--- src/rtl/gray_ticket_arb.sv ---
// gray_ticket_arb: round-robin arbiter that hands each winner a gray-coded
// ticket from one shared sequence counter, then advances the counter.
//
// Ports:
//   clk      rising-edge clock
//   rst      asynchronous active-low reset
//   en       arbitration enable (0: no grants, requests stay pending)
//   clr      synchronous clear of counter and priority pointer
//   req      per-requester request, held until granted
//   gnt      registered one-hot grant pulse
//   gnt_vld  registered, equals |gnt
//   ticket   gray ticket of the current grant (holds between grants)
//   wrap     pulses with the grant carrying the last code before wrap-around
module gray_ticket_arb #(
  parameter int unsigned NREQ  = 4,
  parameter int unsigned CBITS = 10
) (
  input  logic             clk,
  input  logic             rst,
  input  logic             en,
  input  logic             clr,
  input  logic [NREQ-1:0]  req,
  output logic [NREQ-1:0]  gnt,
  output logic             gnt_vld,
  output logic [CBITS-1:0] ticket,
  output logic             wrap
);

  localparam int unsigned PW = (NREQ > 1) ? $clog2(NREQ) : 1;

  logic [CBITS-1:0] cnt_q, cnt_d;
  logic [PW-1:0]    ptr_q, ptr_d;
  logic [NREQ-1:0]  gnt_q, gnt_d;
  logic             gnt_vld_q, gnt_vld_d;
  logic [CBITS-1:0] ticket_q, ticket_d;
  logic             wrap_q, wrap_d;

  logic             found_c;
  logic [PW-1:0]    win_c;

  // Round-robin search starting just after the last granted requester.
  always_comb begin
    found_c = 1'b0;
    win_c   = '0;
    for (int unsigned i = 1; i <= NREQ; i++) begin
      int unsigned idx;
      idx = (32'(ptr_q) + i) % NREQ;
      if (!found_c && req[PW'(idx)]) begin
        found_c = 1'b1;
        win_c   = PW'(idx);
      end
    end
  end

  // Next-state: clr dominates, then en gates any grant.
  always_comb begin
    cnt_d     = cnt_q;
    ptr_d     = ptr_q;
    gnt_d     = '0;
    gnt_vld_d = 1'b0;
    ticket_d  = ticket_q;
    wrap_d    = 1'b0;
    if (clr) begin
      cnt_d    = '0;
      ptr_d    = PW'(NREQ - 1);
      ticket_d = '0;
    end else if (en && found_c) begin
      gnt_d     = NREQ'(1) << win_c;
      gnt_vld_d = 1'b1;
      ticket_d  = cnt_q ^ (cnt_q >> 1);
      wrap_d    = (cnt_q == {CBITS{1'b1}});
      cnt_d     = cnt_q + CBITS'(1);
      ptr_d     = win_c;
    end
  end

  // State and output registers.
  always_ff @(posedge clk or negedge rst) begin
    if (!rst) begin
      cnt_q     <= '0;
      ptr_q     <= PW'(NREQ - 1);
      gnt_q     <= '0;
      gnt_vld_q <= 1'b0;
      ticket_q  <= '0;
      wrap_q    <= 1'b0;
    end else begin
      cnt_q     <= cnt_d;
      ptr_q     <= ptr_d;
      gnt_q     <= gnt_d;
      gnt_vld_q <= gnt_vld_d;
      ticket_q  <= ticket_d;
      wrap_q    <= wrap_d;
    end
  end

  assign gnt     = gnt_q;
  assign gnt_vld = gnt_vld_q;
  assign ticket  = ticket_q;
  assign wrap    = wrap_q;

endmodule

--- config.mk ---
export PLATFORM = ihp-sg13g2
export DESIGN_NAME = gray_ticket_arb
export DESIGN_NICKNAME = d
export VERILOG_FILES = /design/src/rtl/gray_ticket_arb.sv
export SDC_FILE = /design/constraint.sdc
export NUM_CORES = 1
export LEC_CHECK = 0
export BUFFER_PORTS_ARGS = -buffer_cell sg13g2_buf_2
export CORE_UTILIZATION = 45
export DETAILED_ROUTE_END_ITERATION = 12
export GPL_ROUTABILITY_DRIVEN = 0
export MAX_ROUTING_LAYER = Metal4
export PLACE_DENSITY = 0.67
export SETUP_SLACK_MARGIN = 0.2
export SYNTH_ARGS = -nofsm -noshare
export SYNTH_HDL_FRONTEND = slang
export SYNTH_SLANG_ARGS = --single-unit
export TNS_END_PERCENT = 20
--- constraint.sdc ---
create_clock -name clk -period 1.9 [get_ports clk]
set_input_delay 0.475 -clock clk [delete_from_list [all_inputs] [get_ports clk]]
set_output_delay 0.475 -clock clk [all_outputs]
set_load 0.02 [all_outputs]
==> results of run 1 <==
[layout by cell type (no fill, tap or decap)]
master     n
nor2_1    30
dfrbpq_1  27
buf_2     23
nor3_1    11
buf_1     10
nand2_1    8
xnor2_1    8
xor2_1     8
nor4_1     6
inv_1      5
nand2b_1   5
buf_4      5
nor2b_1    4
nand4_1    4
a21oi_1    3
nand2_2    2
a22oi_1    2
mux2_1     2
and2_1     2
nor4_2     2
or4_1      1
or2_1      1
nand3b_1   1
and4_1     1
o21ai_1    1
a21o_1     1
nand3_1    1
[per-stage QoR]
step / worst slack [ns] / instance area [um2]
5_1_grt: 0.656 / 2750
4_1_cts: 0.718 / 2750
3_3_place_gp: 0.541 / 2670
3_5_place_dp: 0.506 / 2670
2_1_floorplan: 0.713 / 2440
6_report: 0.695 / 2750
[worst max-delay path, delay by kind of cell]
kind	cells	cell delay, ns
AND/OR/NAND/NOR	3	0.56
buffers and inverters	1	0.09
multiplexers	1	0.16
[flip-flops by register name (all words and copies together), names as in the netlist]
name,cells
wrap,1
cnt_q,10
gnt,4
gnt_vld,1
ticket,9
ptr_q,2
[per-layer routing]
layer   vias up  wire length [um]
Metal4        0               126
Metal1      561                 -
Metal2      473              2020
Metal5        -                 0
Metal3       19              1760
[worst paths after layout]
| path | from | end | slack [ns] | cells after the start |
|---|---|---|---|---|
| min in group asynchronous | rst | ptr_q[0]$_DFFE_PN1P_ | 0.52 | 1 |
| max reg2reg | cnt_q[3]$_DFFE_PN0P_ | cnt_q[8]$_DFFE_PN0P_ | 0.84 | 4 |
| min | ticket[6]$_DFFE_PN0P_ | ticket[6]$_DFFE_PN0P_ | 0.31 | 2 |
| max in group asynchronous | rst | wrap$_DFF_PN0_ | 1.07 | 2 |
| min reg2reg | ticket[6]$_DFFE_PN0P_ | ticket[6]$_DFFE_PN0P_ | 0.31 | 2 |
| max | req[3] | cnt_q[8]$_DFFE_PN0P_ | 0.70 | 5 |
[where the power goes]
part	switching, mW	internal, mW
Sequential	0.0101	0.792
Clock	0.113	0.0989
Combinational	0.0563	0.0378
Total	0.179	0.929
[kinds of logic after synthesis]
| kind of cell | after synthesis | synth area share [%] |
|---|---|---|
| flip-flops | 27 | 54.2 |
| buffers and inverters | 10 | 2.83 |
| XOR/XNOR | 16 | 9.52 |
| AND/OR/NAND/NOR | 79 | 29.1 |
| multiplexers | 2 | 1.49 |
| AO/OA/AOI/OAI | 7 | 2.90 |
[final cells by class]
class                      instances  area [um2]  area share [%]
clock buffer                       5        72.6            2.64
clock inverter                     1        5.44           0.198
inverter                           4        21.8           0.791
multi-input combinational        104        1050            38.1
sequential                        27        1320            48.1
timing repair buffer              33         281            10.2
==> summary.md, run 1 <==
| Metric | Value |
|---|---|
| Slew Viols, Final | `0` |
| Fraction of layout cells with a size suffix above 1 | `18.4%` |
| Clock Sinks | `27` |
| Initial DRC count | `just under 60` |
| Resized Gates After CTS | `0` |
| Residual DRC | `0` |
| Syn_nets | `149` |
| Post-CTS setup buffers | `0` |
| Fmax | `between 800 and 900 MHz` |
| Post-route clock period utilization | `between 60% and 70%` |
| Gr busiest metal | `Metal2` |
| Tapcells | `0` |
| Ranking of synthesized cells by area | `dfrbpq_1 54%, nor2_1 8.9%, xnor2_1 4.8%` |
| Slew @ Worst Pin | `approximately 0.36 ns` |
| Crit path required time | `slightly below 2 ns` |
| Synthesized area per cell | `17.3 um2` |
| Total Power | `1.11 mW` |
| Total leakage power | `166 nW` |
| Top cells by count, synth | `30 x nor2_1, 27 x dfrbpq_1, 11 x nor3_1` |
| CTS Buf Count | `5` |
| IO Port Bufs | `23` |
| Share of the synthesized area in the top cell type | `between 50 and 60%` |
| Metal4 GRT Util | `0%` |
| Seq/Total Area, Yosys | `a little over half` |
| Vias in the first global route | `between 1,000 and 1,500` |
| Clk Latency, worst-skew pair | `approximately 0.19 ns` |
| Layout Nets | `~180` |
| CP arrival | `~1.3 ns` |
| Crit path max fanout | `8` |
| Max-fanout violation count | `0` |
| Max VDD drop | `slightly below 2 mV` |
| Post-CTS Hold Buffers | `0` |
| Setup crit end kind | `register` |
| Area grow syn2layout | `12.8%` |
| Core area | `roughly 5200 um2` |
| Clock Pin Slew Worst Setup and Hold Paths | `about 0.050 ns` |
| Inst Count DP | `between 150 and 200` |
| Outcome | `finished clean` |
| Die Y | `approximately 110 um` |
| Worst hold margin | `0.315 ns` |
| Pwr/cell area | `slightly above 400 nW/um2` |
| Startpoint types | `primary input` |
| Die width | `approximately 110 um` |
| Avg WL per Cell | `between 20 and 25 um` |
| Grt total ovfl | `0` |
| Setup TNS | `0 ns` |
| Final hold vios | `0` |
| GR Layer Usage Metal2 | `12.2%` |
| Post-Synthesis Cell Area | `about 2400 um2` |
| Clk buf depth | `2` |
| Row count | `19` |
| Diodes inserted | `0` |
| CTS root buf | `buf_4` |
| Final ANT Viol Nets | `0` |
| Register bit count reported by yosys | `27` |
| Fillers | `around 300` |
| DR pass1 iterations | `4` |
| RSZ-0062 raised after global routing | `false` |
| CP most frequent cell | `nor4_2` |
| Kind of critical path | `in -> reg` |
| Metal3 usage | `~8%` |
| Tmin final | `roughly 1.2 ns` |
| Slew headroom | `roughly 85%` |
| Post-synth top area cell | `dfrbpq_1` |
| First-pass GRT wire length | `between 6000 and 7000 um` |
| Starting density of the core | `between 40% and 50%` |
| GRT Overall Usage | `~6.9%` |
| Die ar. | `between 10,000 and 15,000 um2` |
| Number of max-cap violations | `0` |
| Dpl hpwl | `between 3000 and 4000 um` |
| TritonCTS clock tree | `built` |
| Largest net degree at the start of global routing | `9` |
| Post-Layout Cell Count | `174` |
| Post-layout util | `a little over half` |
| Min-Delay Path Class | `reg -> reg` |
| Critical path, cell by cell | `buf_2 -> nor4_2 -> nor4_2 -> nand2_2 -> mux2_1` |
| Initial antenna violation count | `0` |
| Vias | `between 1,000 and 1,500` |
| Slowest cell on the critical path | `nor4_2` |
| Most used DFF post-synth | `dfrbpq_1` |
| Fin Clk Skew | `around 0.0071 ns` |
| Clock H-tree levels | `2` |
| Most common cell in the synthesized netlist | `nor2_1` |
| Library cells used by synthesis | `26` |
| Yosys synthesis warning count | `1` |
| Drt via density | `6.05` |
| Final wirelength | `just under 4000 um` |
| I/O Pins | `24` |
| Final setup fails | `0` |
| Max incr delay on CP | `roughly 0.34 ns` |
| Syn Inst Count | `about 140` |
(Power assumes the default switching activity.)
==> run 2, diff against run 1 <==
PLACE_DENSITY = 0.7   (was 0.67)
clock period = 1 ns   (was 1.9 ns; I/O delays follow)
==> summary.md, run 2 (synthesized netlist as in run 1, its figures left out) <==
| Metric | Value |
|---|---|
| Max-fanout violation count | `0 (unchanged)` |
| CTS root buf | `buf_4` |
| Worst Reg-to-Reg Cells | `4 (unchanged)` |
| Tapcells | `0 (unchanged)` |
| I/O Pins | `24 (unchanged)` |
| TritonCTS clock tree | `built` |
| Grt total ovfl | `0 (unchanged)` |
| Clk pwr share | `20.1% (+1.0 points)` |
| Slew Viols, Final | `0 (unchanged)` |
| Fraction of layout cells with a size suffix above 1 | `25.5% (+7.1 points)` |
| Final hold vios | `0 (unchanged)` |
| Max reg flops | `10 (unchanged)` |
| CTS Buf Count | `5 (unchanged)` |
| Most frequent cells in the layout | `29 x nor2_1, 29 x buf_2, 26 x buf_1` |
| Kind of critical path | `reg -> reg` |
| Diodes inserted | `0 (unchanged)` |
| Setup crit end kind | `register` |
| Avg WL per Cell | `20.9 um (-6.9%)` |
| Gate power share | `9.7% (+1.2 points)` |
| Layout Nets | `207 (+13%)` |
| NetSw | `0.361 mW (+100%)` |
| Slew headroom | `91.2% (+5.7 points)` |
| Dpl hpwl | `3300 um (+8.1%)` |
| WHS Endpoint | `gnt_vld$_DFF_PN0_` |
| Initial DRC count | `72 (+22%)` |
| First-pass GRT wire length | `6990 um (+6.0%)` |
| Post-layout util | `58.1% (+5.6 points)` |
| Outcome | `finished clean` |
| Die width | `109 um (unchanged)` |
| Worst hold margin | `0.228 ns (-0.0870 ns)` |
| Post-route clock period utilization | `between 90 and 100%` |
| Worst r2r dst | `cnt_q[8]$_DFFE_PN0P_` |
| Fmax | `1090 MHz` |
| Starting density of the core | `46.6% (unchanged)` |
| Pwr/cell area | `714 nW/um2 (+77%)` |
| IO Port Bufs | `23 (unchanged)` |
| Initial antenna violation count | `0 (unchanged)` |
| Clk buf depth | `2 (unchanged)` |
| Clock Pin Slew Worst Setup and Hold Paths | `0.05 ns (about the same)` |
| Clock Sinks | `27 (unchanged)` |
| Worst r2r src | `cnt_q[6]$_DFFE_PN0P_` |
| Switching Share | `16.6% (+0.42 points)` |
| DR pass1 iterations | `4 (unchanged)` |
| Residual DRC | `0 (unchanged)` |
| Clock H-tree levels | `2 (unchanged)` |
| Clk Latency, worst-skew pair | `0.20 ns (about the same)` |
| Total leakage power | `153 nW (-8.1%)` |
| Pre-CTS WS | `-0.0656 ns (-0.572 ns)` |
| Tmin final | `roughly 0.92 ns` |
| Post-route cell area | `3040 um2 (+11%)` |
| Crit path required time | `1.09 ns (-0.89 ns)` |
| Row count | `19 (unchanged)` |
| Reg2reg setup slack | `0.08 ns (-0.76 ns)` |
| Core area | `5240 um2 (unchanged)` |
| Startpoint types | `register` |
| CP arrival | `1.00 ns (-0.28 ns)` |
| Vias | `1,095 (+4.0%)` |
| Die ar. | `11,800 um2 (unchanged)` |
| RSZ-0062 raised after global routing | `true` |
| Fillers | `288 (-5.0%)` |
| Final wirelength | `4170 um (+7.0%)` |
| Largest reg by FF count | `cnt_q` |
| Drt via density | `5.48 (-9.5%)` |
| Vias in the first global route | `1,159 (+2.8%)` |
| Final setup fails | `0 (unchanged)` |
| Worst hold path depth | `2 (unchanged)` |
| GRT Overall Usage | `7.30% (+0.43 points)` |
| Sequential power share | `70.2% (-2.2 points)` |
| Final ANT Viol Nets | `0 (unchanged)` |
| Max VDD drop | `4.94 mV (+150%)` |
| Number of max-cap violations | `0 (unchanged)` |
| Min-Delay Path Class | `in -> reg` |
| Die Y | `109 um (unchanged)` |
| Setup ws final | `0.0823 ns (-0.613 ns)` |
| Largest net degree at the start of global routing | `9 (unchanged)` |
| Dpl cell area | `2910 um2 (+8.8%)` |
| Fin Clk Skew | `0.00454 ns (-0.00260 ns)` |
| Min-delay src | `clr` |
| Crit path max fanout | `5 (-3)` |
| Post-CTS Hold Buffers | `0 (unchanged)` |
| Area grow syn2layout | `24.8%` |
| P_int | `1.81 mW (+95%)` |
| Slew @ Worst Pin | `0.221 ns (-0.144 ns)` |
[run 2: stage by stage]
| step | cells | power [mW] | TNS (ns) |
|---|---|---|---|
| 4_1_cts | 199 | 2.18 | 0 |
| 5_1_grt | 200 | 2.25 | 0 |
| 2_1_floorplan | 141 | 1.65 | 0 |
| 3_5_place_dp | 190 | 1.76 | -0.495 |
| 3_3_place_gp | 189 | 1.75 | -0.184 |
| 6_report | 200 | 2.17 | 0 |
[run 2: worst max-delay path by stage]
stage                              start               endpoint  slack (ns)  depth (start not counted)
finish              cnt_q[6]$_DFFE_PN0P_   cnt_q[8]$_DFFE_PN0P_        0.08                          4
global route        cnt_q[2]$_DFFE_PN0P_   cnt_q[9]$_DFFE_PN0P_        0.01                          5
CTS                 cnt_q[5]$_DFFE_PN0P_   cnt_q[8]$_DFFE_PN0P_        0.05                          4
detailed placement                req[0]  ticket[4]$_DFFE_PN0P_       -0.07                          6
global placement                  req[0]  ticket[4]$_DFFE_PN0P_       -0.03                          6
floorplan                         req[0]   cnt_q[8]$_DFFE_PN0P_        0.05                          4
[run 2: layer usage]
metal | global-route usage, % | up-vias | wire (um)
Metal2 | 14.3 | 472 | 2370
Metal3 | 7.52 | 10 | 1770
Metal1 | - | 613 | -
Metal4 | 0 | 0 | 36
Metal5 | - | - | 0
[run 2: worst max-delay path, stage by stage (launching register included)]
cell and delay [ns]:
dfrbpq_1 0.26, nand2_1 0.09, nor4_2 0.23, nand2_2 0.08, mux2_1 0.14
[run 2: layout make-up]
type / instances / area (um2) / share of cell area (%)
clock buffer: 7 / 87.1 / 2.86
clock inverter: 1 / 5.44 / 0.179
inverter: 4 / 21.8 / 0.715
multi-input combinational: 104 / 1080 / 35.3
sequential: 27 / 1330 / 43.7
timing repair buffer: 57 / 523 / 17.2
[run 2: power by group through the flow]
stage | Sequential [mW] | Combinational (mW) | Clock, mW
after floorplan | 1.56 | 0.0975 | 0
after global placement | 1.54 | 0.205 | 0
after detailed placement | 1.54 | 0.211 | 0
after CTS | 1.52 | 0.212 | 0.446
after global routing | 1.53 | 0.234 | 0.486
final | 1.53 | 0.211 | 0.437
[run 2: timing repair]
action                                  CTS  global route
setup buffers                             1             1
pin swaps                                 3             3
hold endpoints to repair                  0             0
gates resized for setup                   1             4
endpoints found under the setup margin   24            27
==> run 3, diff against run 2 <==
CORE_UTILIZATION = 30   (was 45)
PLACE_DENSITY = default   (was 0.7)
SLEW_MARGIN = 20   (was default)
clock period = 0.8 ns   (was 1 ns; I/O delays follow)
==> summary.md, run 3 (synthesized netlist as in run 1, its figures left out) <==
| Metric | Value |
|---|---|
| Layout Nets | `220 (+6.3%)` |
| Startpoint types | `register` |
| Fin Clk Skew | `0.00651 ns (+0.00198 ns)` |
| RSZ-0062 raised after global routing | `true` |
| Fraction of layout cells with a size suffix above 1 | `47.2% (+22 points)` |
| Drt via density | `5.50 (+0.46%)` |
| Failing checks | `negative setup slack` |
| Setup crit end kind | `register` |
| Clk buf depth | `2 (unchanged)` |
| Die ar. | `15,700 um2 (+33%)` |
| Slew @ Worst Pin | `0.205 ns (-0.0165 ns)` |
| Final ANT Viol Nets | `0 (unchanged)` |
| CTS Buf Count | `5 (unchanged)` |
| Vias in the first global route | `1,222 (+5.4%)` |
| Metal4 wire len | `26 um (-28%)` |
| Worst Reg-to-Reg Cells | `5 (+1)` |
| Die Y | `125 um (+15%)` |
| Max-fanout violation count | `0 (unchanged)` |
| Post-layout util | `48.2% (-10 points)` |
| Total Power | `2.89 mW (+33%)` |
| TritonCTS clock tree | `built` |
| Final hold vios | `0 (unchanged)` |
| Clock Pin Slew Worst Setup and Hold Paths | `0.05 ns (about the same)` |
| Core area | `7800 um2 (+49%)` |
| Initial antenna violation count | `0 (unchanged)` |
| Min-delay src | `clr` |
| Max reg flops | `10 (unchanged)` |
| Diodes inserted | `0 (unchanged)` |
| Pre-CTS WS | `-0.212 ns (-0.146 ns)` |
| Tmin final | `0.922 ns (+0.00404 ns)` |
| WHS Endpoint | `gnt[0]$_DFF_PN0_` |
| Tapcells | `0 (unchanged)` |
| Dpl cell area | `2990 um2 (+2.8%)` |
| Max VDD drop | `5.61 mV (+14%)` |
| Starting density of the core | `31.3% (-15 points)` |
| Outcome | `finished with violations` |
| Crit path required time | `0.85 ns (-0.24 ns)` |
| Dpl hpwl | `3320 um (+0.69%)` |
| I/O Pins | `24 (unchanged)` |
| Setup crit start | `ptr_q[1]$_DFFE_PN1P_` |
| Slew Viols, Final | `0 (unchanged)` |
| Clk Latency, worst-skew pair | `0.20 ns (about the same)` |
| Vias | `1,166 (+6.5%)` |
| Post-route cell area | `3760 um2 (+23%)` |
| Post-route clock period utilization | `115% (+23 points)` |
| Residual DRC | `0 (unchanged)` |
| Min-Delay Path Class | `in -> reg` |
| Kind of critical path | `reg -> reg` |
| Most frequent cells in the layout | `31 x buf_1, 25 x buf_8, 18 x dfrbpq_2` |
| Total leakage power | `287 nW (+88%)` |
| Clock Sinks | `27 (unchanged)` |
| Row count | `23 (+4)` |
| Routed length on Metal3 | `1950 um (+10%)` |
| Pwr/cell area | `769 nW/um2 (+7.7%)` |
| Final wirelength | `4730 um (+13%)` |
| Grt total ovfl | `0 (unchanged)` |
| Crit path max fanout | `4 (-1)` |
| Slew headroom | `91.8% (+0.66 points)` |
| Final setup fails | `14 (+14)` |
| Fmax | `1080 MHz (-0.44%)` |
| Area grow syn2layout | `54.0%` |
| DR pass1 iterations | `4 (unchanged)` |
| Number of max-cap violations | `0 (unchanged)` |
| Worst r2r dst | `gnt[2]$_DFF_PN0_` |
| Avg WL per Cell | `22.3 um (+7.0%)` |
| Largest reg by FF count | `cnt_q` |
| Initial DRC count | `42 (-42%)` |
| Setup ws final | `-0.122 ns (-0.204 ns)` |
| Largest net degree at the start of global routing | `9 (unchanged)` |
| Most common cell after layout, fill and taps aside | `buf_1` |
| IO Port Bufs | `23 (unchanged)` |
| Die width | `125 um (+15%)` |
| Setup TNS | `-1.18 ns (-1.18 ns)` |
| GRT Overall Usage | `6.05% (-1.3 points)` |
| DRT Metal2 WL | `2750 um (+16%)` |
| CP arrival | `0.97 ns (-0.03 ns)` |
| Worst r2r src | `ptr_q[1]$_DFFE_PN1P_` |
| Reg2reg setup slack | `-0.12 ns (-0.20 ns)` |
| Worst hold path depth | `2 (unchanged)` |
| CTS root buf | `buf_4` |
| First-pass GRT wire length | `7520 um (+7.6%)` |
| Clock H-tree levels | `2 (unchanged)` |
-- run 3: cell count changes in the layout (fill, tap and decap cells not counted), sizes merged --
cell / change
buf: +12
-- run 3: repair_timing --
item | CTS | global route
hold buffers | 0 | 0
setup buffers | 0 | 4
pin swaps | 32 | 28
resized for setup | 59 | 24
endpoints found under the setup margin | 43 | 43
-- run 3: worst max path at each step --
stage,to
floorplan,cnt_q[8]$_DFFE_PN0P_
global placement,ticket[5]$_DFFE_PN0P_
detailed placement,gnt[1]$_DFF_PN0_
CTS,wrap$_DFF_PN0_
global route,ptr_q[0]$_DFFE_PN1P_
finish,gnt[2]$_DFF_PN0_
-- run 3: where the power goes --
group          total [mW]  switching, mW  internal, mW
clock network       0.537          0.288         0.249
registers            1.93         0.0316          1.89
logic               0.426          0.180         0.245
-- run 3: final cells by class --
type,count,area (um2)
clock buffer,6,79.8
inverter,4,21.8
sequential,27,1360
timing repair buffer,70,1060
fill,444,4050
clock inverter,1,5.44
multi-input combinational,104,1240
-- run 3: routing by layer --
layer / global-route usage, % / up-vias / share of wire (%)
Metal3: 6.47 / 8 / 41
Metal1: - / 636 / -
Metal5: - / - / 0
Metal2: 11.5 / 522 / 58
Metal4: 0 / 0 / 0.55
-- run 3: critical path, stage by stage (launching register included) --
cell	delay (ns)
dfrbpq_2	0.21
buf_8	0.08
nand2b_1	0.08
a22oi_1	0.16
nand2_1	0.13
nor4_1	0.12
-- run 3: per-stage QoR --
step           hold slack (ns)  instances
2_1_floorplan            0.296        141
3_3_place_gp             0.297        201
3_5_place_dp             0.306        201
4_1_cts                  0.207        208
5_1_grt                  0.203        212
6_report                 0.214        212
